This design was run with modified .lib files in place of the original ASAP7 PDK's. Gate delays, capacitances and power were changed (see the excerpt below), so these are not the results of the original ASAP7. The PDK's .lef, .gds and wire RC files are unchanged.

[config.mk]
export PLATFORM = asap7
export DESIGN_NAME = rab_ax_buffer
export DESIGN_NICKNAME = d
export VERILOG_FILES = /design/src/rtl/rab_ax_buffer.sv
export SDC_FILE = /design/constraint.sdc
export NUM_CORES = 1
export LEC_CHECK = 0
export ABC_AREA = 0
export BC_NLDM_LIB_FILES = /design/modified/asap7sc7p5t_AO_RVT_FF_nldm_211120.lib /design/modified/asap7sc7p5t_INVBUF_RVT_FF_nldm_220122.lib /design/modified/asap7sc7p5t_OA_RVT_FF_nldm_211120.lib /design/modified/asap7sc7p5t_SIMPLE_RVT_FF_nldm_211120.lib /design/modified/asap7sc7p5t_SEQ_RVT_FF_nldm_220123.lib
export BUFFER_PORTS_ARGS = -buffer_cell BUFx4_ASAP7_75t_R
export CAP_MARGIN = 10
export CORE_MARGIN = 1
export CORE_UTILIZATION = 49
export CORNER = BC
export CTS_CLUSTER_DIAMETER = 40
export DETAILED_ROUTE_END_ITERATION = 10
export PLACE_DENSITY = 0.9
export SYNTH_ARGS = -nofsm -noshare
export SYNTH_HDL_FRONTEND = slang
export SYNTH_SLANG_ARGS = --single-unit
[constraint.sdc]
# times in ps, capacitances in fF
create_clock -name s_axi_aclk -period 179 [get_ports s_axi_aclk]
set_input_delay 26.85 -clock s_axi_aclk [delete_from_list [all_inputs] [get_ports s_axi_aclk]]
set_output_delay 26.85 -clock s_axi_aclk [all_outputs]
set_load 2 [all_outputs]
[src/rtl/rab_ax_buffer.sv]
// rab_ax_buffer: AXI AR/AW stage that turns one slave beat into a RAB lookup and forwards it to master 0/1 or the error path
//
// Ports:
//   s_axi_aclk, s_axi_aresetn        clock, asynchronous active-low reset
//   s_ax_*_i / s_ax_ready_o          slave address beat (addr/id/len/size/user/valid)
//   rab_*_o                          lookup request to the core, held stable from LOOKUP until IDLE
//   rab_accept_i / rab_drop_i        core decision; drop wins when both are high
//   rab_out_addr_i, rab_master_select_i  translated address and target master
//   rab_sent_o                       high in the cycle a master accepts the beat
//   m_ax_*_o, m0/m1_ax_valid_o/_ready_i  shared master fields and per-master handshake
//   drop_*                           request to the error-response generator
//
// Optional build macro RAB_AX_INPUT_SKID_EN: puts a 2-entry FIFO in front of the request
// register so the slave can keep handing over beats while a lookup is outstanding.
module rab_ax_buffer #(
    parameter int unsigned C_AXI_ID_WIDTH   = 8,
    parameter int unsigned C_AXI_USER_WIDTH = 6,
    parameter bit          AX_TYPE          = 1'b0
) (
    input  logic                        s_axi_aclk,
    input  logic                        s_axi_aresetn,
    input  logic [31:0]                 s_ax_addr_i,
    input  logic [C_AXI_ID_WIDTH-1:0]   s_ax_id_i,
    input  logic [7:0]                  s_ax_len_i,
    input  logic [2:0]                  s_ax_size_i,
    input  logic [C_AXI_USER_WIDTH-1:0] s_ax_user_i,
    input  logic                        s_ax_valid_i,
    output logic                        s_ax_ready_o,
    output logic [31:0]                 rab_addr_o,
    output logic [C_AXI_ID_WIDTH-1:0]   rab_id_o,
    output logic [7:0]                  rab_len_o,
    output logic [2:0]                  rab_size_o,
    output logic [C_AXI_USER_WIDTH-1:0] rab_ctrl_o,
    output logic                        rab_type_o,
    output logic                        rab_addr_valid_o,
    input  logic                        rab_accept_i,
    input  logic                        rab_drop_i,
    input  logic [31:0]                 rab_out_addr_i,
    input  logic                        rab_master_select_i,
    output logic                        rab_sent_o,
    output logic [31:0]                 m_ax_addr_o,
    output logic [C_AXI_ID_WIDTH-1:0]   m_ax_id_o,
    output logic [7:0]                  m_ax_len_o,
    output logic [2:0]                  m_ax_size_o,
    output logic [C_AXI_USER_WIDTH-1:0] m_ax_user_o,
    output logic                        m0_ax_valid_o,
    input  logic                        m0_ax_ready_i,
    output logic                        m1_ax_valid_o,
    input  logic                        m1_ax_ready_i,
    output logic [C_AXI_ID_WIDTH-1:0]   drop_id_o,
    output logic [7:0]                  drop_len_o,
    output logic                        drop_valid_o,
    input  logic                        drop_ready_i
);
    typedef enum logic [1:0] {IDLE, LOOKUP, ISSUE, DROP} state_t;
    typedef struct packed {
        logic [31:0]                 addr;
        logic [C_AXI_ID_WIDTH-1:0]   id;
        logic [7:0]                  len;
        logic [2:0]                  size;
        logic [C_AXI_USER_WIDTH-1:0] user;
    } req_t;

    state_t      state_q, state_d;
    req_t        req_q, in_req, slave_req;
    logic [31:0] m_addr_q;
    logic        sel_q, in_valid, m_hs;

    assign slave_req = {s_ax_addr_i, s_ax_id_i, s_ax_len_i, s_ax_size_i, s_ax_user_i};

`ifdef RAB_AX_INPUT_SKID_EN
    req_t       fifo_q [2];
    logic [1:0] cnt_q;
    logic       rd_ptr_q, wr_ptr_q, push, pop;
    assign s_ax_ready_o = cnt_q != 2'd2;
    assign push         = s_ax_valid_i && s_ax_ready_o;
    assign pop          = state_q == IDLE && cnt_q != 2'd0;
    assign in_valid     = pop;
    assign in_req       = fifo_q[rd_ptr_q];
    always_ff @(posedge s_axi_aclk or negedge s_axi_aresetn) begin
        if (!s_axi_aresetn) begin
            cnt_q    <= '0;
            rd_ptr_q <= 1'b0;
            wr_ptr_q <= 1'b0;
        end else begin
            cnt_q    <= cnt_q + {1'b0, push} - {1'b0, pop};
            rd_ptr_q <= rd_ptr_q ^ pop;
            wr_ptr_q <= wr_ptr_q ^ push;
        end
    end
    // Storage needs no reset: the count alone decides what is valid.
    always_ff @(posedge s_axi_aclk) begin
        if (push) fifo_q[wr_ptr_q] <= slave_req;
    end
`else
    assign s_ax_ready_o = state_q == IDLE;
    assign in_valid     = s_ax_valid_i;
    assign in_req       = slave_req;
`endif

    assign m0_ax_valid_o = state_q == ISSUE && !sel_q;
    assign m1_ax_valid_o = state_q == ISSUE && sel_q;
    assign m_hs          = (m0_ax_valid_o && m0_ax_ready_i) || (m1_ax_valid_o && m1_ax_ready_i);

    always_comb begin
        state_d = state_q;
        case (state_q)
            IDLE:    state_d = in_valid ? LOOKUP : IDLE;
            LOOKUP:  state_d = rab_drop_i ? DROP : (rab_accept_i ? ISSUE : LOOKUP);
            ISSUE:   state_d = m_hs ? IDLE : ISSUE;
            default: state_d = drop_ready_i ? IDLE : DROP;
        endcase
    end

    always_ff @(posedge s_axi_aclk or negedge s_axi_aresetn) begin
        if (!s_axi_aresetn) begin
            state_q  <= IDLE;
            req_q    <= '0;
            m_addr_q <= '0;
            sel_q    <= 1'b0;
        end else begin
            state_q <= state_d;
            if (state_q == IDLE && in_valid) req_q <= in_req;
            // A simultaneous drop overrides accept, so the translation is not latched then.
            if (state_q == LOOKUP && rab_accept_i && !rab_drop_i) begin
                m_addr_q <= rab_out_addr_i;
                sel_q    <= rab_master_select_i;
            end
        end
    end

    assign rab_addr_o       = req_q.addr;
    assign rab_id_o         = req_q.id;
    assign rab_len_o        = req_q.len;
    assign rab_size_o       = req_q.size;
    assign rab_ctrl_o       = req_q.user;
    assign rab_type_o       = AX_TYPE;
    assign rab_addr_valid_o = state_q == LOOKUP;
    // Issue handshake is the send event, so the pulse lines up with it exactly.
    assign rab_sent_o       = m_hs;
    assign m_ax_addr_o      = m_addr_q;
    assign m_ax_id_o        = req_q.id;
    assign m_ax_len_o       = req_q.len;
    assign m_ax_size_o      = req_q.size;
    assign m_ax_user_o      = req_q.user;
    assign drop_valid_o     = state_q == DROP;
    assign drop_id_o        = req_q.id;
    assign drop_len_o       = req_q.len;
endmodule

[asap7_excerpts/config.mk]
# From asap7/config.mk (excerpt)
# A value set with ?= is a default, which the design's own settings replace.
export DONT_USE_CELLS          = *x1p*_ASAP7* *xp*_ASAP7*
export DONT_USE_CELLS          += SDF* ICG*
export PLACE_DENSITY ?= 0.60
export MIN_ROUTING_LAYER       ?= M2
export MIN_CLK_ROUTING_LAYER   ?= M4
export MAX_ROUTING_LAYER       ?= M7
[asap7_excerpts/tech.lef]
# From asap7/lef/asap7_tech_1x_201209.lef (excerpt)
LAYER M1
  TYPE ROUTING ;
  DIRECTION VERTICAL ;
  PITCH 0.036 ;
  WIDTH 0.018 ;
END M1
LAYER M2
  TYPE ROUTING ;
  DIRECTION HORIZONTAL ;
  WIDTH 0.018 ;
  PITCH 0.045 0.036 ;
END M2
LAYER M3
  TYPE ROUTING ;
  DIRECTION VERTICAL ;
  PITCH 0.036 ;
  WIDTH 0.018 ;
END M3
LAYER M4
  TYPE ROUTING ;
  DIRECTION HORIZONTAL ;
  PITCH 0.048 ;
  WIDTH 0.024 ;
END M4
LAYER M5
  TYPE ROUTING ;
  DIRECTION VERTICAL ;
  PITCH 0.048 ;
  WIDTH 0.024 ;
END M5
LAYER M6
  TYPE ROUTING ;
  DIRECTION HORIZONTAL ;
  PITCH 0.064 ;
  WIDTH 0.032 ;
END M6
LAYER M7
  TYPE ROUTING ;
  DIRECTION VERTICAL ;
  PITCH 0.064 ;
  WIDTH 0.032 ;
  TYPE ROUTING ;
  DIRECTION VERTICAL ;
END M7
# From asap7/lef/asap7sc7p5t_28_R_1x_220121a.lef (excerpt)
SITE asap7sc7p5t
  CLASS CORE ;
  SIZE 0.054 BY 0.270 ;
END asap7sc7p5t
[asap7_excerpts/setRC.tcl]
# From asap7/setRC.tcl (excerpt)
# Resistance in kohm and capacitance in fF, per um of wire. Final timing uses extracted values instead.
set_layer_rc -layer M2 -resistance 4.62311E-02 -capacitance 1.84542E-01
set_layer_rc -layer M3 -resistance 3.63251E-02 -capacitance 1.53955E-01
set_layer_rc -layer M4 -resistance 2.03083E-02 -capacitance 1.89434E-01
set_layer_rc -layer M5 -resistance 1.93005E-02 -capacitance 1.71593E-01
set_layer_rc -layer M6 -resistance 1.18619E-02 -capacitance 1.76146E-01
set_layer_rc -layer M7 -resistance 1.25311E-02 -capacitance 1.47030E-01
set_wire_rc -signal -resistance 3.23151E-02 -capacitance 1.73323E-01
set_wire_rc -clock -resistance 5.13971E-02 -capacitance 1.44549E-01
[asap7_excerpts/modified/cells.lib]
/* Modified .lib (not the original ASAP7 values) */
/* An excerpt, not the whole library; the values are the modified ones that the flow read. Cells:
   for some kinds of gate, the type with the most total area after synthesis of run 1. Some cells of
   the worst setup path after synthesis of run 1 are included. Delay tables are given for some arcs
   of that path, cut to the rows and columns near its slews and loads. Of an arc's conditions, only
   those that set its delay on the path are kept. Further tables are examples, with their first few
   index points only. Units and nominal conditions, the same in each file, are given once.
   Everything else is left out. */
/* /design/modified/asap7sc7p5t_AO_RVT_FF_nldm_211120.lib (modified) */
library (asap7sc7p5t_AO_RVT_FF_nldm_211120) {
  delay_model : table_lookup;
  capacitive_load_unit (1,ff);
  leakage_power_unit : "1pW";
  time_unit : "1ps";
  voltage_unit : "1V";
  input_threshold_pct_fall : 50;
  input_threshold_pct_rise : 50;
  nom_voltage : 0.77;
  output_threshold_pct_fall : 50;
  output_threshold_pct_rise : 50;
  slew_lower_threshold_pct_fall : 10;
  slew_lower_threshold_pct_rise : 10;
  slew_upper_threshold_pct_fall : 90;
  slew_upper_threshold_pct_rise : 90;
  lu_table_template (delay_template_7x7_x1) {
    variable_1 : input_net_transition;
    variable_2 : total_output_net_capacitance;
  }
  power_lut_template (power_template_7x7_x1) {
    variable_1 : input_transition_time;
    variable_2 : total_output_net_capacitance;
  }
  cell (AO21x2_ASAP7_75t_R) {
    area : 0.10206;
    leakage_power () {
      value : 99.0562;
    }
    pin (Y) {
      direction : output;
      function : "(A1 * A2) + (B)";
      timing () {
        related_pin : "B";
        timing_sense : positive_unate;
        timing_type : combinational;
        when : "(!A1 * !A2)";
        cell_rise (delay_template_7x7_x1) {
          index_1 ("5, 10, 20");
          index_2 ("1.44, 2.88, 5.76");
          values ( \
            "10.9713, 13.0189, 16.7592", \
            "12.3919, 14.4297, 18.1885", \
            "14.8821, 16.9093, 20.6657" \
          );
        }
      }
      internal_power () {
        related_pin : "B";
        when : "(!A1 * !A2)";
        rise_power (power_template_7x7_x1) {
          index_1 ("5, 10");
          index_2 ("1.44, 2.88");
          values ( \
            "0.240837, 0.252895", \
            "0.228636, 0.237904" \
          );
        }
      }
    }
    pin (A1) {
      direction : input;
      capacitance : 0.601046;
    }
    pin (A2) {
      direction : input;
      capacitance : 0.616491;
    }
    pin (B) {
      direction : input;
      capacitance : 0.616737;
    }
  }
}
/* /design/modified/asap7sc7p5t_INVBUF_RVT_FF_nldm_220122.lib (modified) */
library (asap7sc7p5t_INVBUF_RVT_FF_nldm_211120) {
  lu_table_template (delay_template_7x7_x1) {
    variable_1 : input_net_transition;
    variable_2 : total_output_net_capacitance;
  }
  cell (BUFx2_ASAP7_75t_R) {
    area : 0.0729;
    leakage_power () {
      value : 35.6612;
    }
    pin (Y) {
      direction : output;
      function : "A";
      timing () {
        related_pin : "A";
        timing_sense : positive_unate;
        timing_type : combinational;
        cell_rise (delay_template_7x7_x1) {
          index_1 ("40, 80");
          index_2 ("1.44, 2.88, 5.76, 11.52");
          values ( \
            "27.4794, 30.6029, 36.0237, 46.3613", \
            "33.7971, 37.094, 42.6415, 52.9026" \
          );
        }
      }
    }
    pin (A) {
      direction : input;
      capacitance : 0.478945;
    }
  }
  cell (INVx1_ASAP7_75t_R) {
    area : 0.04374;
    leakage_power () {
      value : 15.0035;
    }
    pin (Y) {
      direction : output;
      function : "!A";
      timing () {
        related_pin : "A";
        timing_sense : negative_unate;
        timing_type : combinational;
        cell_rise (delay_template_7x7_x1) {
          index_1 ("10, 20, 40");
          index_2 ("1.44, 2.88, 5.76, 11.52");
          values ( \
            "11.9305, 17.12, 27.4554, 47.9665", \
            "15.7143, 21.861, 32.2019, 52.6479", \
            "20.9252, 29.1594, 41.6277, 62.3978" \
          );
        }
      }
    }
    pin (A) {
      direction : input;
      capacitance : 0.656367;
    }
  }
}
/* /design/modified/asap7sc7p5t_OA_RVT_FF_nldm_211120.lib (modified) */
library (asap7sc7p5t_OA_RVT_FF_nldm_211120) {
  lu_table_template (delay_template_7x7_x1) {
    variable_1 : input_net_transition;
    variable_2 : total_output_net_capacitance;
  }
  cell (OA31x2_ASAP7_75t_R) {
    area : 0.2187;
    leakage_power () {
      value : 56.2053;
    }
    pin (Y) {
      direction : output;
      function : "(A1 * B1) + (A2 * B1) + (A3 * B1)";
      timing () {
        related_pin : "A1";
        timing_sense : positive_unate;
        timing_type : combinational;
        cell_rise (delay_template_7x7_x1) {
          index_1 ("5, 10, 20");
          index_2 ("1.44, 2.88, 5.76");
          values ( \
            "27.7875, 31.4713, 37.6358", \
            "29.5357, 33.2327, 39.3868", \
            "33.4419, 37.121, 43.2489" \
          );
        }
      }
    }
    pin (A1) {
      direction : input;
      capacitance : 1.06478;
    }
    pin (A2) {
      direction : input;
      capacitance : 1.06947;
    }
    pin (A3) {
      direction : input;
      capacitance : 1.26297;
    }
    pin (B1) {
      direction : input;
      capacitance : 0.606219;
    }
  }
}
/* /design/modified/asap7sc7p5t_SIMPLE_RVT_FF_nldm_211120.lib (modified) */
library (asap7sc7p5t_SIMPLE_RVT_FF_nldm_250407) {
  lu_table_template (delay_template_7x7) {
    variable_1 : input_net_transition;
    variable_2 : total_output_net_capacitance;
  }
  power_lut_template (power_template_7x7) {
    variable_1 : input_transition_time;
    variable_2 : total_output_net_capacitance;
  }
  cell (AND2x2_ASAP7_75t_R) {
    area : 0.08748;
    cell_leakage_power : 41.1253;
    leakage_power () {
      value : 41.1253;
    }
    pin (Y) {
      direction : output;
      function : "(A * B)";
      internal_power () {
        related_pin : "B";
        rise_power (power_template_7x7) {
          index_1 ("5, 10, 20");
          index_2 ("1.44, 2.88");
          values ( \
            "0.831563, 0.859332", \
            "0.818988, 0.843261", \
            "0.803164, 0.818178" \
          );
        }
      }
    }
    pin (A) {
      direction : input;
      capacitance : 0.605114;
    }
    pin (B) {
      direction : input;
      capacitance : 0.617402;
    }
  }
  cell (AND5x1_ASAP7_75t_R) {
    area : 0.11664;
    pin (Y) {
      direction : output;
      function : "(A * B * C * D * E)";
      timing () {
        related_pin : "B";
        timing_sense : positive_unate;
        timing_type : combinational;
        cell_rise (delay_template_7x7) {
          index_1 ("20, 40");
          index_2 ("5.76, 11.52");
          values ( \
            "52.1663, 71.2876", \
            "56.5574, 75.7591" \
          );
        }
      }
    }
    pin (A) {
      direction : input;
      capacitance : 0.605386;
    }
    pin (B) {
      direction : input;
      capacitance : 0.557512;
    }
    pin (C) {
      direction : input;
      capacitance : 0.556;
    }
    pin (D) {
      direction : input;
      capacitance : 0.555655;
    }
    pin (E) {
      direction : input;
      capacitance : 0.599633;
    }
  }
  cell (NAND3x1_ASAP7_75t_R) {
    area : 0.16038;
    cell_leakage_power : 82.9639;
    leakage_power () {
      value : 82.9639;
    }
    pin (Y) {
      direction : output;
      function : "(!A) + (!B) + (!C)";
      timing () {
        related_pin : "A";
        timing_sense : negative_unate;
        timing_type : combinational;
        cell_rise (delay_template_7x7) {
          index_1 ("5, 10");
          index_2 ("0.72, 1.44");
          values ( \
            "8.55553, 11.1441", \
            "10.4748, 13.0012" \
          );
        }
      }
    }
    pin (A) {
      direction : input;
      capacitance : 1.2502;
    }
    pin (B) {
      direction : input;
      capacitance : 1.21612;
    }
    pin (C) {
      direction : input;
      capacitance : 1.1734;
    }
  }
  cell (NOR2x1_ASAP7_75t_R) {
    area : 0.08748;
    cell_leakage_power : 29.8174;
    leakage_power () {
      value : 29.8174;
    }
    pin (Y) {
      direction : output;
      function : "(!A * !B)";
      timing () {
        related_pin : "A";
        timing_sense : negative_unate;
        timing_type : combinational;
        cell_rise (delay_template_7x7) {
          index_1 ("5, 10");
          index_2 ("0.72, 1.44, 2.88");
          values ( \
            "5.76612, 7.3715, 10.5114", \
            "6.80184, 8.45846, 11.6141" \
          );
        }
      }
    }
    pin (A) {
      direction : input;
      capacitance : 0.81708;
    }
    pin (B) {
      direction : input;
      capacitance : 0.828143;
    }
  }
  cell (OR3x1_ASAP7_75t_R) {
    area : 0.08748;
    cell_leakage_power : 53.877;
    leakage_power () {
      value : 53.877;
    }
    pin (Y) {
      direction : output;
      function : "(A) + (B) + (C)";
      timing () {
        related_pin : "A";
        timing_sense : positive_unate;
        timing_type : combinational;
        cell_rise (delay_template_7x7) {
          index_1 ("5, 10");
          index_2 ("0.72, 1.44, 2.88");
          values ( \
            "11.9826, 14.4793, 19.159", \
            "13.6706, 16.1705, 20.8591" \
          );
        }
      }
    }
    pin (A) {
      direction : input;
      capacitance : 0.529493;
    }
    pin (B) {
      direction : input;
      capacitance : 0.496681;
    }
    pin (C) {
      direction : input;
      capacitance : 0.523477;
    }
  }
  cell (TIEHIx1_ASAP7_75t_R) {
    area : 0.04374;
    cell_leakage_power : 0.691877;
    leakage_power () {
      value : 0.691877;
    }
    pin (H) {
      direction : output;
      function : "1";
    }
  }
}
/* /design/modified/asap7sc7p5t_SEQ_RVT_FF_nldm_220123.lib (modified) */
library (asap7sc7p5t_SEQ_RVT_FF_nldm_220123) {
  lu_table_template (delay_template_7x7) {
    variable_1 : input_net_transition;
    variable_2 : total_output_net_capacitance;
  }
  power_lut_template (passive_power_template_7x1) {
    variable_1 : input_transition_time;
  }
  cell (DFFASRHQNx1_ASAP7_75t_R) {
    area : 0.37908;
    leakage_power () {
      value : 135.376;
    }
    pin (QN) {
      direction : output;
      function : "IQN";
      timing () {
        related_pin : "CLK";
        timing_sense : non_unate;
        timing_type : rising_edge;
        cell_fall (delay_template_7x7) {
          index_1 ("5, 10");
          index_2 ("1.44, 2.88, 5.76");
          values ( \
            "35.1834, 40.6782, 49.0592", \
            "36.5208, 42.0162, 50.3947" \
          );
        }
      }
    }
    pin (CLK) {
      direction : input;
      capacitance : 0.447805;
      internal_power () {
        when : "(!D * !RESETN * !SETN * !QN)";
        rise_power (passive_power_template_7x1) {
          index_1 ("5, 10, 20");
          values ( \
            "0.565305, 0.557125, 0.549203" \
          );
        }
      }
    }
    pin (D) {
      direction : input;
      capacitance : 0.554852;
    }
    pin (RESETN) {
      direction : input;
      capacitance : 0.714589;
    }
    pin (SETN) {
      direction : input;
      capacitance : 1.03637;
    }
    ff (IQN,IQNN) {
      clear : "!SETN";
      clocked_on : "CLK";
      next_state : "!D";
      preset : "!RESETN";
    }
  }
}
The following results are with the modified .lib, not the original.
The excerpt's cells in the synthesized netlist of run 1
cells by type
  cell                           number  area of all instances (um2)
  DFFASRHQNx1                    92      34.875
  AO21x2                         53      5.409
  AND2x2                         59      5.161
  BUFx2                          61      4.447
  INVx1                          94      4.112
  AND5x1                         33      3.849
  OA31x2                         1       0.219
  NOR2x1                         2       0.175
  OR3x1                          2       0.175
  NAND3x1                        1       0.160
  TIEHIx1                        1       0.044
  types not in the excerpt (12)  62      5.963
  total                          461     64.589

Slew, load and delay along the worst setup path after synthesis of run 1
Ideal clock, no wire load.

start of the path
  kind = reg2reg
  launch clock arrival = 0.0 ps

arc by arc
  cell         pins       edges         slew at the input (ps)  fanout  load (fF)  arc delay (ps)
  DFFASRHQNx1  CLK -> QN  rise -> fall  0.0                     4       3.58       41.4
  INVx1        A -> Y     fall -> rise  26.2                    8       4.32       29.6
  BUFx2        A -> Y     rise -> rise  41.7                    10      5.74       36.3
  AND5x1       B -> Y     rise -> rise  27.3                    1       0.61       36.6
  AO21x2       B -> Y     rise -> rise  14.3                    1       0.55       12.2

at the end point
  data arrival time = 156.2 ps
  required time = 166.3 ps
  path slack = 10.1 ps

The following results are with the modified .lib, not the original.
==> flow_metrics.py, run 1 <==
metrics = {
    "global_route": {
        "grt_pass1_wl_um": 2680,
        "grt_max_degree": 34,
        "grt_pass1_vias": 5404,
        "track_usage": 0.116,
        "grt_overflow": 0,
    },
    "sta": {
        "setup_ws_ps": -35.9,
        "fin_skew_ps": 3.71,
        "hold_viol": 0,
        "slew_headroom": 0.746,
        "rsz0062_at_grt": "true",
        "min_period_ps": 215,
        "clock.fmax_ghz": 4.65,
        "tightest_slew_ps": 81.3,
        "finalCritPeriodShare": 1.20,
        "setup_viol_count_final": 82,
        "slew_viol_final": 0,
    },
    "clocking": {
        "clkLatencyLatePin_ps": 64,
        "cts_buffers": 9,
        "clk_pin_slew_worst_paths_ps": 28,
        "root_buffer": "BUFx4",
        "cts_num_sinks": 92,
        "htree_levels": 3,
        "cts.path.max_buffers": 2,
        "cts_tree": "done",
    },
    "yosys": {
        "syn_avg_cell_area_um2": 0.140,
        "ys_types": 23,
        "syn_inst": 461,
        "synth_top_cell_by_area": "DFFASRHQNx1",
        "ys_seq_elements": 92,
        "yosysTopAreaCellShare": 0.540,
        "ys_seq_area_frac": 0.540,
        "yosys_warnings": 1,
        "synthTopCellsByArea": "DFFASRHQNx1 54%, AO21x2 8.4%, AND2x2 8.0%",
        "netlist_area_um2": 64.6,
    },
    "placement": {
        "dp_hpwl_um": 1290,
        "gp_congestion": 0.564,
        "port_buffers": 233,
        "place_area_um2": 91.4,
        "place_ws_ps": 5.39,
        "dp_cells": 818,
    },
    "setup_path": {
        "worst_r2r_path_depth": 7,
        "slowest_stage": "DFFASRHQNx1",
        "cp.required_ps": 152,
        "timing.rr.start": "state_q[1]",
        "r2r-end": "rab_addr_o[24]",
        "crit_fanout": 3,
        "end_kind": "output port",
        "worstSetupStartpointType": "flip-flop",
        "startpoint": "sel_q",
        "r2r_setup_slack_ps": -32,
        "cpPeakStageDelay_ps": 47,
        "cp.arrival_ps": 188,
        "crit_type": "reg2out",
        "crit_end": "rab_sent_o",
        "path_cells": "AND2x2 > AO21x1 > AND3x1 > BUFx4f",
    },
    "routing": {
        "routed_wl_um": 2120,
        "drt_drc_violations_left": 0,
        "vias": 5996,
        "viasPerCell": 6.50,
        "postRouteAntennaNets": 0,
        "drtPass1Iterations": 3,
        "drt_iter0_markers": 109,
        "wl_per_cell_um": 2.30,
    },
    "pwr": {
        "seqPwrFrac": 0.322,
        "power_mw": 7.20,
        "swShare": 0.243,
        "p_leak_nw": 31.7,
        "vdd_ir_drop_max_uv": 24800,
        "powerDensity_nw_per_um2": 65700,
        "power_switching_mw": 1.75,
        "power.internal_mw": 5.45,
        "power_frac_clock": 0.105,
        "pwr-share-comb": 0.574,
    },
    "die": {
        "die_w_um": 13.5,
        "rows": 42,
        "start_util": 0.498,
        "io_pins": 235,
        "core-area_um2": 130,
        "die_area_um2": 182,
        "die_h_um": 13.5,
    },
    "finish": {
        "utilization": 0.844,
        "drive_above_1_share": 0.621,
        "antenna_cells": 0,
        "final_area_um2": 110,
        "nets": 932,
        "final_common_cell": "BUFx4",
        "area_growth_pct": 69.6,
        "layout_common_cells": "230 x BUFx4, 92 x DFFASRHQNx1, 92 x TIEHIx1",
        "fin_cells": 923,
    },
    "run_status": {
        "outcome": "complete, but fails checks",
        "failed_checks": "setup timing",
    },
    "run": {
        "maxCapViolations": 0,
    },
    "min_path": {
        "hp-class": "in2reg",
    },
}
-- state kept, by name, indices dropped and copies added (netlist names) --
| name | cells |
|---|---|
| drop_id_o | 8 |
| drop_len_o | 8 |
| m_ax_addr_o | 32 |
| m_ax_size_o | 3 |
| m_ax_user_o | 6 |
| rab_addr_o | 32 |
| sel_q | 1 |
| state_q | 2 |
-- cell usage after synthesis (all sizes together) --
cell type and instances:
INV 96, AND2 59, AND3 4, DFFASRHQN 92
TIELO 1, OA31 1, OR2 1, OAI21 1
NOR2 2, NAND2 1, OR4 1, OR3 2
TIEHI 1, AO21 90, OA21 2, AOI21 1
BUF 72, NAND3 1, AND5 33
-- logic make-up after synthesis --
| family | after synthesis | synth area share |
|---|---|---|
| compound gates | 95 | 0.144 |
| buf+inv | 168 | 0.157 |
| simple gates | 104 | 0.157 |
| flops | 92 | 0.540 |
| other cells | 2 | 0.00135 |
-- critical path: cells and delay by family, from the launching register on --
kind	cells	cell delay [ps]
buf+inv	1	18
flops	1	47
compound gates	1	17
simple gates	2	42
-- metrics by stage --
stage                     hold slack (ps)  setup TNS [ps]
after floorplan                      12.1               0
after global placement               34.6               0
after detailed placement             34.2               0
after CTS                          0.0442            -175
after global routing                 1.34           -2184
final                                4.65           -1828
-- worst min-delay path by stage --
stage / start / endpoint / slack, ps / cells past startpoint
2_1_floorplan: s_axi_aresetn / drop_id_o[0] / 12 / 0
3_3_place_gp: m_ax_addr_o[12] / m_ax_addr_o[12] / 35 / 1
3_5_place_dp: m_ax_addr_o[12] / m_ax_addr_o[12] / 34 / 1
4_1_cts: s_ax_len_i[7] / drop_len_o[7] / 0.04 / 3
5_1_grt: s_ax_user_i[0] / m_ax_user_o[0] / 1 / 3
6_report: rab_out_addr_i[22] / m_ax_addr_o[22] / 5 / 3
-- power by group through the flow --
stage | Clock (mW) | Combinational, mW | Sequential [mW]
floorplan | 0 | 1.83 | 2.31
global route | 0.774 | 4.22 | 2.33
finish | 0.753 | 4.13 | 2.32
detailed placement | 0 | 3.29 | 2.33
CTS | 0.752 | 3.49 | 2.28
global placement | 0 | 3.25 | 2.32
-- repair_timing --
item                       4_1_cts  5_1_grt
resized for setup               25      128
pin swaps                        4       48
setup endpoints to repair        9      139
setup buffers                    7       14
cloned                           1        8
hold endpoints to repair        64       20
hold buffers                    39       20
-- final cells by class --
class | instances | area, um2
multi-input cells | 199 | 25.2
inverters | 96 | 4.61
repair buffers | 343 | 36.1
flip-flops and latches | 92 | 34.9
well taps | 84 | 2.45
fillers | 431 | 20.3
tie cells | 93 | 4.07
clock buffers | 12 | 1.91
clock inverters | 4 | 0.365
-- per-layer routing --
layer / part of all wire / routed length, um / track usage
M2: 0.28 / 597 / 0.236
M3: 0.52 / 1100 / 0.232
M4: 0.16 / 340 / 0.0673
M5: 0.041 / 87 / 0.0381
M6: 0 / 0 / 0
M7: 0 / 0 / 0
No activity file was read; power rests on OpenSTA's default activity.
==> run 2: changes to the inputs <==
--- a/config.mk
+++ b/config.mk
@@ -5,7 +5,6 @@
 export SDC_FILE = /design/constraint.sdc
 export NUM_CORES = 1
 export LEC_CHECK = 0
-export ABC_AREA = 0
 export BC_NLDM_LIB_FILES = /design/modified/asap7sc7p5t_AO_RVT_FF_nldm_211120.lib /design/modified/asap7sc7p5t_INVBUF_RVT_FF_nldm_220122.lib /design/modified/asap7sc7p5t_OA_RVT_FF_nldm_211120.lib /design/modified/asap7sc7p5t_SIMPLE_RVT_FF_nldm_211120.lib /design/modified/asap7sc7p5t_SEQ_RVT_FF_nldm_220123.lib
 export BUFFER_PORTS_ARGS = -buffer_cell BUFx4_ASAP7_75t_R
 export CAP_MARGIN = 10
@@ -14,7 +13,9 @@
 export CORNER = BC
 export CTS_CLUSTER_DIAMETER = 40
 export DETAILED_ROUTE_END_ITERATION = 10
+export HOLD_SLACK_MARGIN = 3.0
 export PLACE_DENSITY = 0.9
 export SYNTH_ARGS = -nofsm -noshare
 export SYNTH_HDL_FRONTEND = slang
 export SYNTH_SLANG_ARGS = --single-unit
+export TNS_END_PERCENT = 10
The following results are with the modified .lib, not the original.
==> run 2 against run 1 <==
The run still ends with setup timing unresolved. Clock-buffer cell count stayed put. Maximum frequency rose by 0.13%. Register-to-register slack better by 25 ps. Sequential power about the same.
==> flow_metrics.py, run 2 (synthesis gave the netlist of run 1 again) <==
metrics = {
    "run_status": {
        "outcome": "complete, but fails checks",
        "failed_checks": "setup timing",
    },
    "finish": {
        "nets": 941,
        "final_common_cell": "BUFx4",
        "area_growth_pct": 59.1,
        "antenna_cells": 0,
        "fill_cells": 500,
        "drive_above_1_share": 0.610,
        "layout_common_cells": "237 x BUFx4, 92 x DFFASRHQNx1, 92 x TIEHIx1",
        "final-seq-area_um2": 34.9,
        "multi_input_area_um2": 19.9,
    },
    "routing": {
        "drtPass1Iterations": 2,
        "drt_iter0_markers": 161,
        "routed_wl_um": 1860,
        "postRouteAntennaNets": 0,
        "wl_per_cell_um": 1.99,
        "viasPerCell": 6.28,
        "vias": 5854,
        "drt_drc_violations_left": 0,
    },
    "clocking": {
        "cts.path.max_buffers": 2,
        "cts_buffers": 9,
        "cts_num_sinks": 92,
        "cts_tree": "done",
        "htree_levels": 3,
        "root_buffer": "BUFx4",
        "clk_pin_slew_worst_paths_ps": 25,
        "clkLatencyLatePin_ps": 64,
    },
    "global_route": {
        "grt_pass1_vias": 5532,
        "track_usage": 0.119,
        "grt_overflow": 0,
        "grt_max_degree": 34,
        "grt_pass1_wl_um": 2750,
    },
    "setup_path": {
        "cp.required_ps": 152,
        "crit_fanout": 3,
        "crit_type": "reg2out",
        "r2r_setup_slack_ps": -8,
        "worstSetupStartpointType": "flip-flop",
        "worst_r2r_path_depth": 5,
        "timing.rr.start": "state_q[1]",
        "end_kind": "output port",
        "cp.arrival_ps": 188,
        "r2r-end": "m_ax_size_o[2]",
    },
    "min_path": {
        "hold_depth": 3,
        "min_from": "rab_out_addr_i[4]",
        "hp-class": "in2reg",
        "worstHoldEndpoint": "m_ax_addr_o[4]",
    },
    "die": {
        "die_w_um": 13.5,
        "start_util": 0.498,
        "core-area_um2": 130,
        "io_pins": 235,
        "rows": 42,
        "die_area_um2": 182,
        "die_h_um": 13.5,
    },
    "sta": {
        "setup_ws_ps": -35.6,
        "slew_headroom": 0.652,
        "fin_skew_ps": 3.93,
        "clock.fmax_ghz": 4.66,
        "hold_viol": 0,
        "tightest_slew_ps": 111,
        "slew_viol_final": 0,
        "rsz0062_at_grt": "true",
        "finalCritPeriodShare": 1.20,
        "setup_viol_count_final": 62,
        "min_period_ps": 215,
    },
    "pwr": {
        "power_mw": 6.69,
        "vdd_ir_drop_max_uv": 21100,
        "p_leak_nw": 28.6,
        "powerDensity_nw_per_um2": 65100,
    },
    "placement": {
        "gp_congestion": 0.564,
        "port_buffers": 233,
        "dp_hpwl_um": 1290,
        "place_ws_ps": 5.39,
    },
    "run": {
        "maxCapViolations": 0,
    },
}
==> run 2: stage by stage <==
step           std cells  cell area, um2  hold slack (ps)  setup TNS, ps   util
6_report             932             103             6.33           -384  0.792
5_1_grt              932             103             3.06           -550  0.792
4_1_cts              900            99.5             3.10           -175  0.767
3_5_place_dp         818            91.4             34.2              0  0.704
3_3_place_gp         818            91.4             34.6              0  0.704
2_1_floorplan        552            68.6             12.1              0      -
==> run 2: worst max path at each step <==
stage / to / slack [ps] / start / depth (start not counted)
2_1_floorplan: m_ax_addr_o[10] / 10 / state_q[0] / 4
3_3_place_gp: state_q[1] / 10 / state_q[1] / 4
3_5_place_dp: state_q[1] / 5 / state_q[1] / 4
4_1_cts: rab_sent_o / -34 / sel_q / 4
5_1_grt: rab_sent_o / -42 / sel_q / 4
6_report: rab_sent_o / -36 / sel_q / 4
==> run 2: worst max-delay path, stage by stage, from the launching register on <==
cell and delay (ps):
DFFASRHQNx1 46, AND2x2 24, AO21x1 17, AND3x1 18, BUFx4f 19
==> run 2: power breakdown <==
part | total, mW | internal (mW) | switching [mW]
sequential | 2.31 | 2.16 | 0.148
combinational | 3.63 | 2.43 | 1.20
clock | 0.747 | 0.491 | 0.256
total | 6.69 | 5.08 | 1.60
==> run 2: area by class of cell <==
cell class	instances	share of cell area
clock buffers	12	0.0186
clock inverters	4	0.00355
inverters	96	0.0451
multi-input cells	199	0.194
flip-flops and latches	92	0.339
well taps	84	0.0238
tie cells	93	0.0396
repair buffers	352	0.336
==> run 2: layer usage <==
metal,part of all wire,track usage,vias to the layer above,wire (um)
M7,0,0,-,0
M6,0,0,0,0
M5,0.045,0.0367,0,84
M4,0.17,0.0673,124,312
M3,0.49,0.244,608,918
M2,0.29,0.240,3032,542
M1,-,-,2090,-
==> run 2: timing repair <==
action,in CTS,in global routing
endpoints found under the hold margin,84,26
setup buffers,7,3
hold buffers,58,26
cloned,1,3
pin swaps,4,4
resized for setup,25,34
endpoints found under the setup margin,9,142
==> run 3: changes to the inputs <==
--- a/config.mk
+++ b/config.mk
@@ -6,15 +6,15 @@
 export NUM_CORES = 1
 export LEC_CHECK = 0
 export BC_NLDM_LIB_FILES = /design/modified/asap7sc7p5t_AO_RVT_FF_nldm_211120.lib /design/modified/asap7sc7p5t_INVBUF_RVT_FF_nldm_220122.lib /design/modified/asap7sc7p5t_OA_RVT_FF_nldm_211120.lib /design/modified/asap7sc7p5t_SIMPLE_RVT_FF_nldm_211120.lib /design/modified/asap7sc7p5t_SEQ_RVT_FF_nldm_220123.lib
-export BUFFER_PORTS_ARGS = -buffer_cell BUFx4_ASAP7_75t_R
-export CAP_MARGIN = 10
+export CAP_MARGIN = 20
 export CORE_MARGIN = 1
-export CORE_UTILIZATION = 49
+export CORE_UTILIZATION = 63
 export CORNER = BC
 export CTS_CLUSTER_DIAMETER = 40
 export DETAILED_ROUTE_END_ITERATION = 10
+export DONT_BUFFER_PORTS = 1
 export HOLD_SLACK_MARGIN = 3.0
-export PLACE_DENSITY = 0.9
+export PLACE_DENSITY = 0.88
 export SYNTH_ARGS = -nofsm -noshare
 export SYNTH_HDL_FRONTEND = slang
 export SYNTH_SLANG_ARGS = --single-unit
The following results are with the modified .lib, not the original.
==> run 3 against run 2 <==
The flow still finishes with violations (setup timing). First-iteration DRC count increased by 12%. Sequential cell count unchanged. Via count decreased by 6.8%. Clock power decreased by 47%. Sequential share of layout area increased by 7.6 points. Critical path depth unchanged. Cell count decreased by 16%. Core utilization increased by 4.0 points. Global-route usage increased by 1.1 points. Wire length decreased by 1.8%. Total power decreased by 28%. Sequential power about the same. Largest cell class unchanged.
==> flow_metrics.py, run 3 (synthesis gave the netlist of run 1 again) <==
metrics = {
    "finish": {
        "final_common_cell": "BUFx2",
        "area_growth_pct": 29.9,
        "layout_common_cells": "203 x BUFx2, 93 x INVx1, 92 x DFFASRHQNx1, 92 x TIEHIx1, 56 x AND2x2",
        "nets": 805,
        "utilization": 0.832,
        "final-seq-area_um2": 34.9,
        "drive_above_1_share": 0.503,
        "fill_cells": 306,
        "multi_input_area_um2": 20.3,
        "antenna_cells": 0,
    },
    "clocking": {
        "clkLatencyLatePin_ps": 62,
        "cts.path.max_buffers": 2,
        "cts_num_sinks": 92,
        "root_buffer": "BUFx2",
        "htree_levels": 3,
        "clk_pin_slew_worst_paths_ps": 39,
        "cts_buffers": 9,
        "cts_tree": "done",
    },
    "run": {
        "maxCapViolations": 0,
    },
    "placement": {
        "gp_congestion": 0.573,
        "port_buffers": 0,
        "dp_hpwl_um": 989,
    },
    "setup_path": {
        "timing.rr.start": "state_q[0]",
        "r2r-end": "m_ax_addr_o[25]",
        "crit_type": "reg2out",
        "worstSetupStartpointType": "flip-flop",
        "r2r_setup_slack_ps": -8,
        "crit_fanout": 5,
        "cp.required_ps": 152,
        "worst_r2r_path_depth": 5,
        "end_kind": "output port",
        "cp.arrival_ps": 185,
    },
    "sta": {
        "min_period_ps": 212,
        "clock.fmax_ghz": 4.72,
        "tightest_slew_ps": 160,
        "setup_viol_count_final": 23,
        "finalCritPeriodShare": 1.18,
        "setup_ws_ps": -32.7,
        "fin_skew_ps": 5.69,
        "hold_viol": 0,
        "slew_headroom": 0.499,
        "slew_viol_final": 0,
        "rsz0062_at_grt": "true",
    },
    "die": {
        "rows": 37,
        "die_h_um": 12.1,
        "start_util": 0.640,
        "core-area_um2": 101,
        "die_area_um2": 147,
        "io_pins": 235,
        "die_w_um": 12.1,
    },
    "routing": {
        "drt_drc_violations_left": 0,
        "drt_iter0_markers": 181,
        "routed_wl_um": 1820,
        "wl_per_cell_um": 2.32,
        "vias": 5456,
        "postRouteAntennaNets": 0,
        "drtPass1Iterations": 4,
        "viasPerCell": 6.94,
    },
    "run_status": {
        "outcome": "complete, but fails checks",
        "failed_checks": "setup timing",
    },
    "global_route": {
        "grt_max_degree": 84,
        "grt_overflow": 0,
        "grt_pass1_wl_um": 2460,
        "track_usage": 0.130,
        "grt_pass1_vias": 4713,
    },
    "pwr": {
        "power_mw": 4.81,
        "powerDensity_nw_per_um2": 57300,
        "p_leak_nw": 22.6,
        "vdd_ir_drop_max_uv": 23200,
    },
    "min_path": {
        "hp-class": "in2async",
    },
}
==> run 3: cell types whose count changed in the layout (fill, tap and decap cells not counted), moves of 2 or more <==
cell / delta
AND3x4: +3
INVx2: -23
INVx4: -2
BUFx2: +119
BUFx4f: -2
BUFx6f: -7
BUFx24: -2
BUFx4: -237
BUFx12f: -2
BUFx3: -8
AND3x1: -3
INVx1: +26
==> run 3: final cells by class <==
class	count	share of cell area
Tap cell	74	0.0257
Clock buffer	11	0.0101
Tie cell	93	0.0485
Sequential cell	92	0.416
Multi-Input combinational cell	199	0.242
Timing Repair Buffer	216	0.204
Clock inverter	5	0.00382
Inverter	96	0.0507
==> run 3: critical path, cell delays in order, from the launching register on <==
cell and delay [ps]:
DFFASRHQNx1 45, BUFx6f 24, INVx3 9, BUFx6f 18, AND3x4 26
==> run 3: worst max path at each step <==
stage / cells past startpoint / endpoint / slack (ps) / start
3_5_place_dp: 5 / m_ax_addr_o[18] / 15 / state_q[1]
6_report: 4 / m1_ax_valid_o / -33 / state_q[1]
3_3_place_gp: 5 / m_ax_addr_o[22] / 18 / state_q[1]
5_1_grt: 4 / m1_ax_valid_o / -40 / state_q[1]
2_1_floorplan: 4 / m_ax_addr_o[10] / 10 / state_q[0]
4_1_cts: 3 / rab_addr_valid_o / -33 / state_q[1]
==> run 3: repair_timing <==
item | CTS | global route
pin swaps | 1 | 1
setup buffers | 3 | 0
setup endpoints to repair | 6 | 78
cloned | 0 | 2
hold buffers | 119 | 76
endpoints found under the hold margin | 184 | 91
==> run 3: power breakdown <==
group          switching [mW]  internal [mW]  total (mW)
Clock                   0.232          0.164       0.396
Combinational            1.08           1.04        2.12
Sequential              0.132           2.16        2.29
==> run 3: metrics by stage <==
stage          instances  hold slack (ps)  TNS, ps  setup WS, ps  area [um2]
2_1_floorplan        552             12.1        0          10.1        68.6
3_3_place_gp         570             14.5        0          18.2        66.6
3_5_place_dp         570             14.5        0          14.7        66.6
4_1_cts              708            -18.6     -173         -33.3        77.7
5_1_grt              786             3.31     -287         -40.2        83.9
6_report             786             8.30     -207         -32.7        83.9
==> run 3: metal layers <==
| layer | wire length [um] | vias up | global-route usage |
|---|---|---|---|
| M1 | - | 1818 | - |
| M5 | 102 | 0 | 0.0414 |
| M7 | 0 | - | 0 |
| M4 | 343 | 152 | 0.0685 |
| M6 | 0 | 0 | 0 |
| M3 | 905 | 770 | 0.265 |
| M2 | 472 | 2716 | 0.267 |
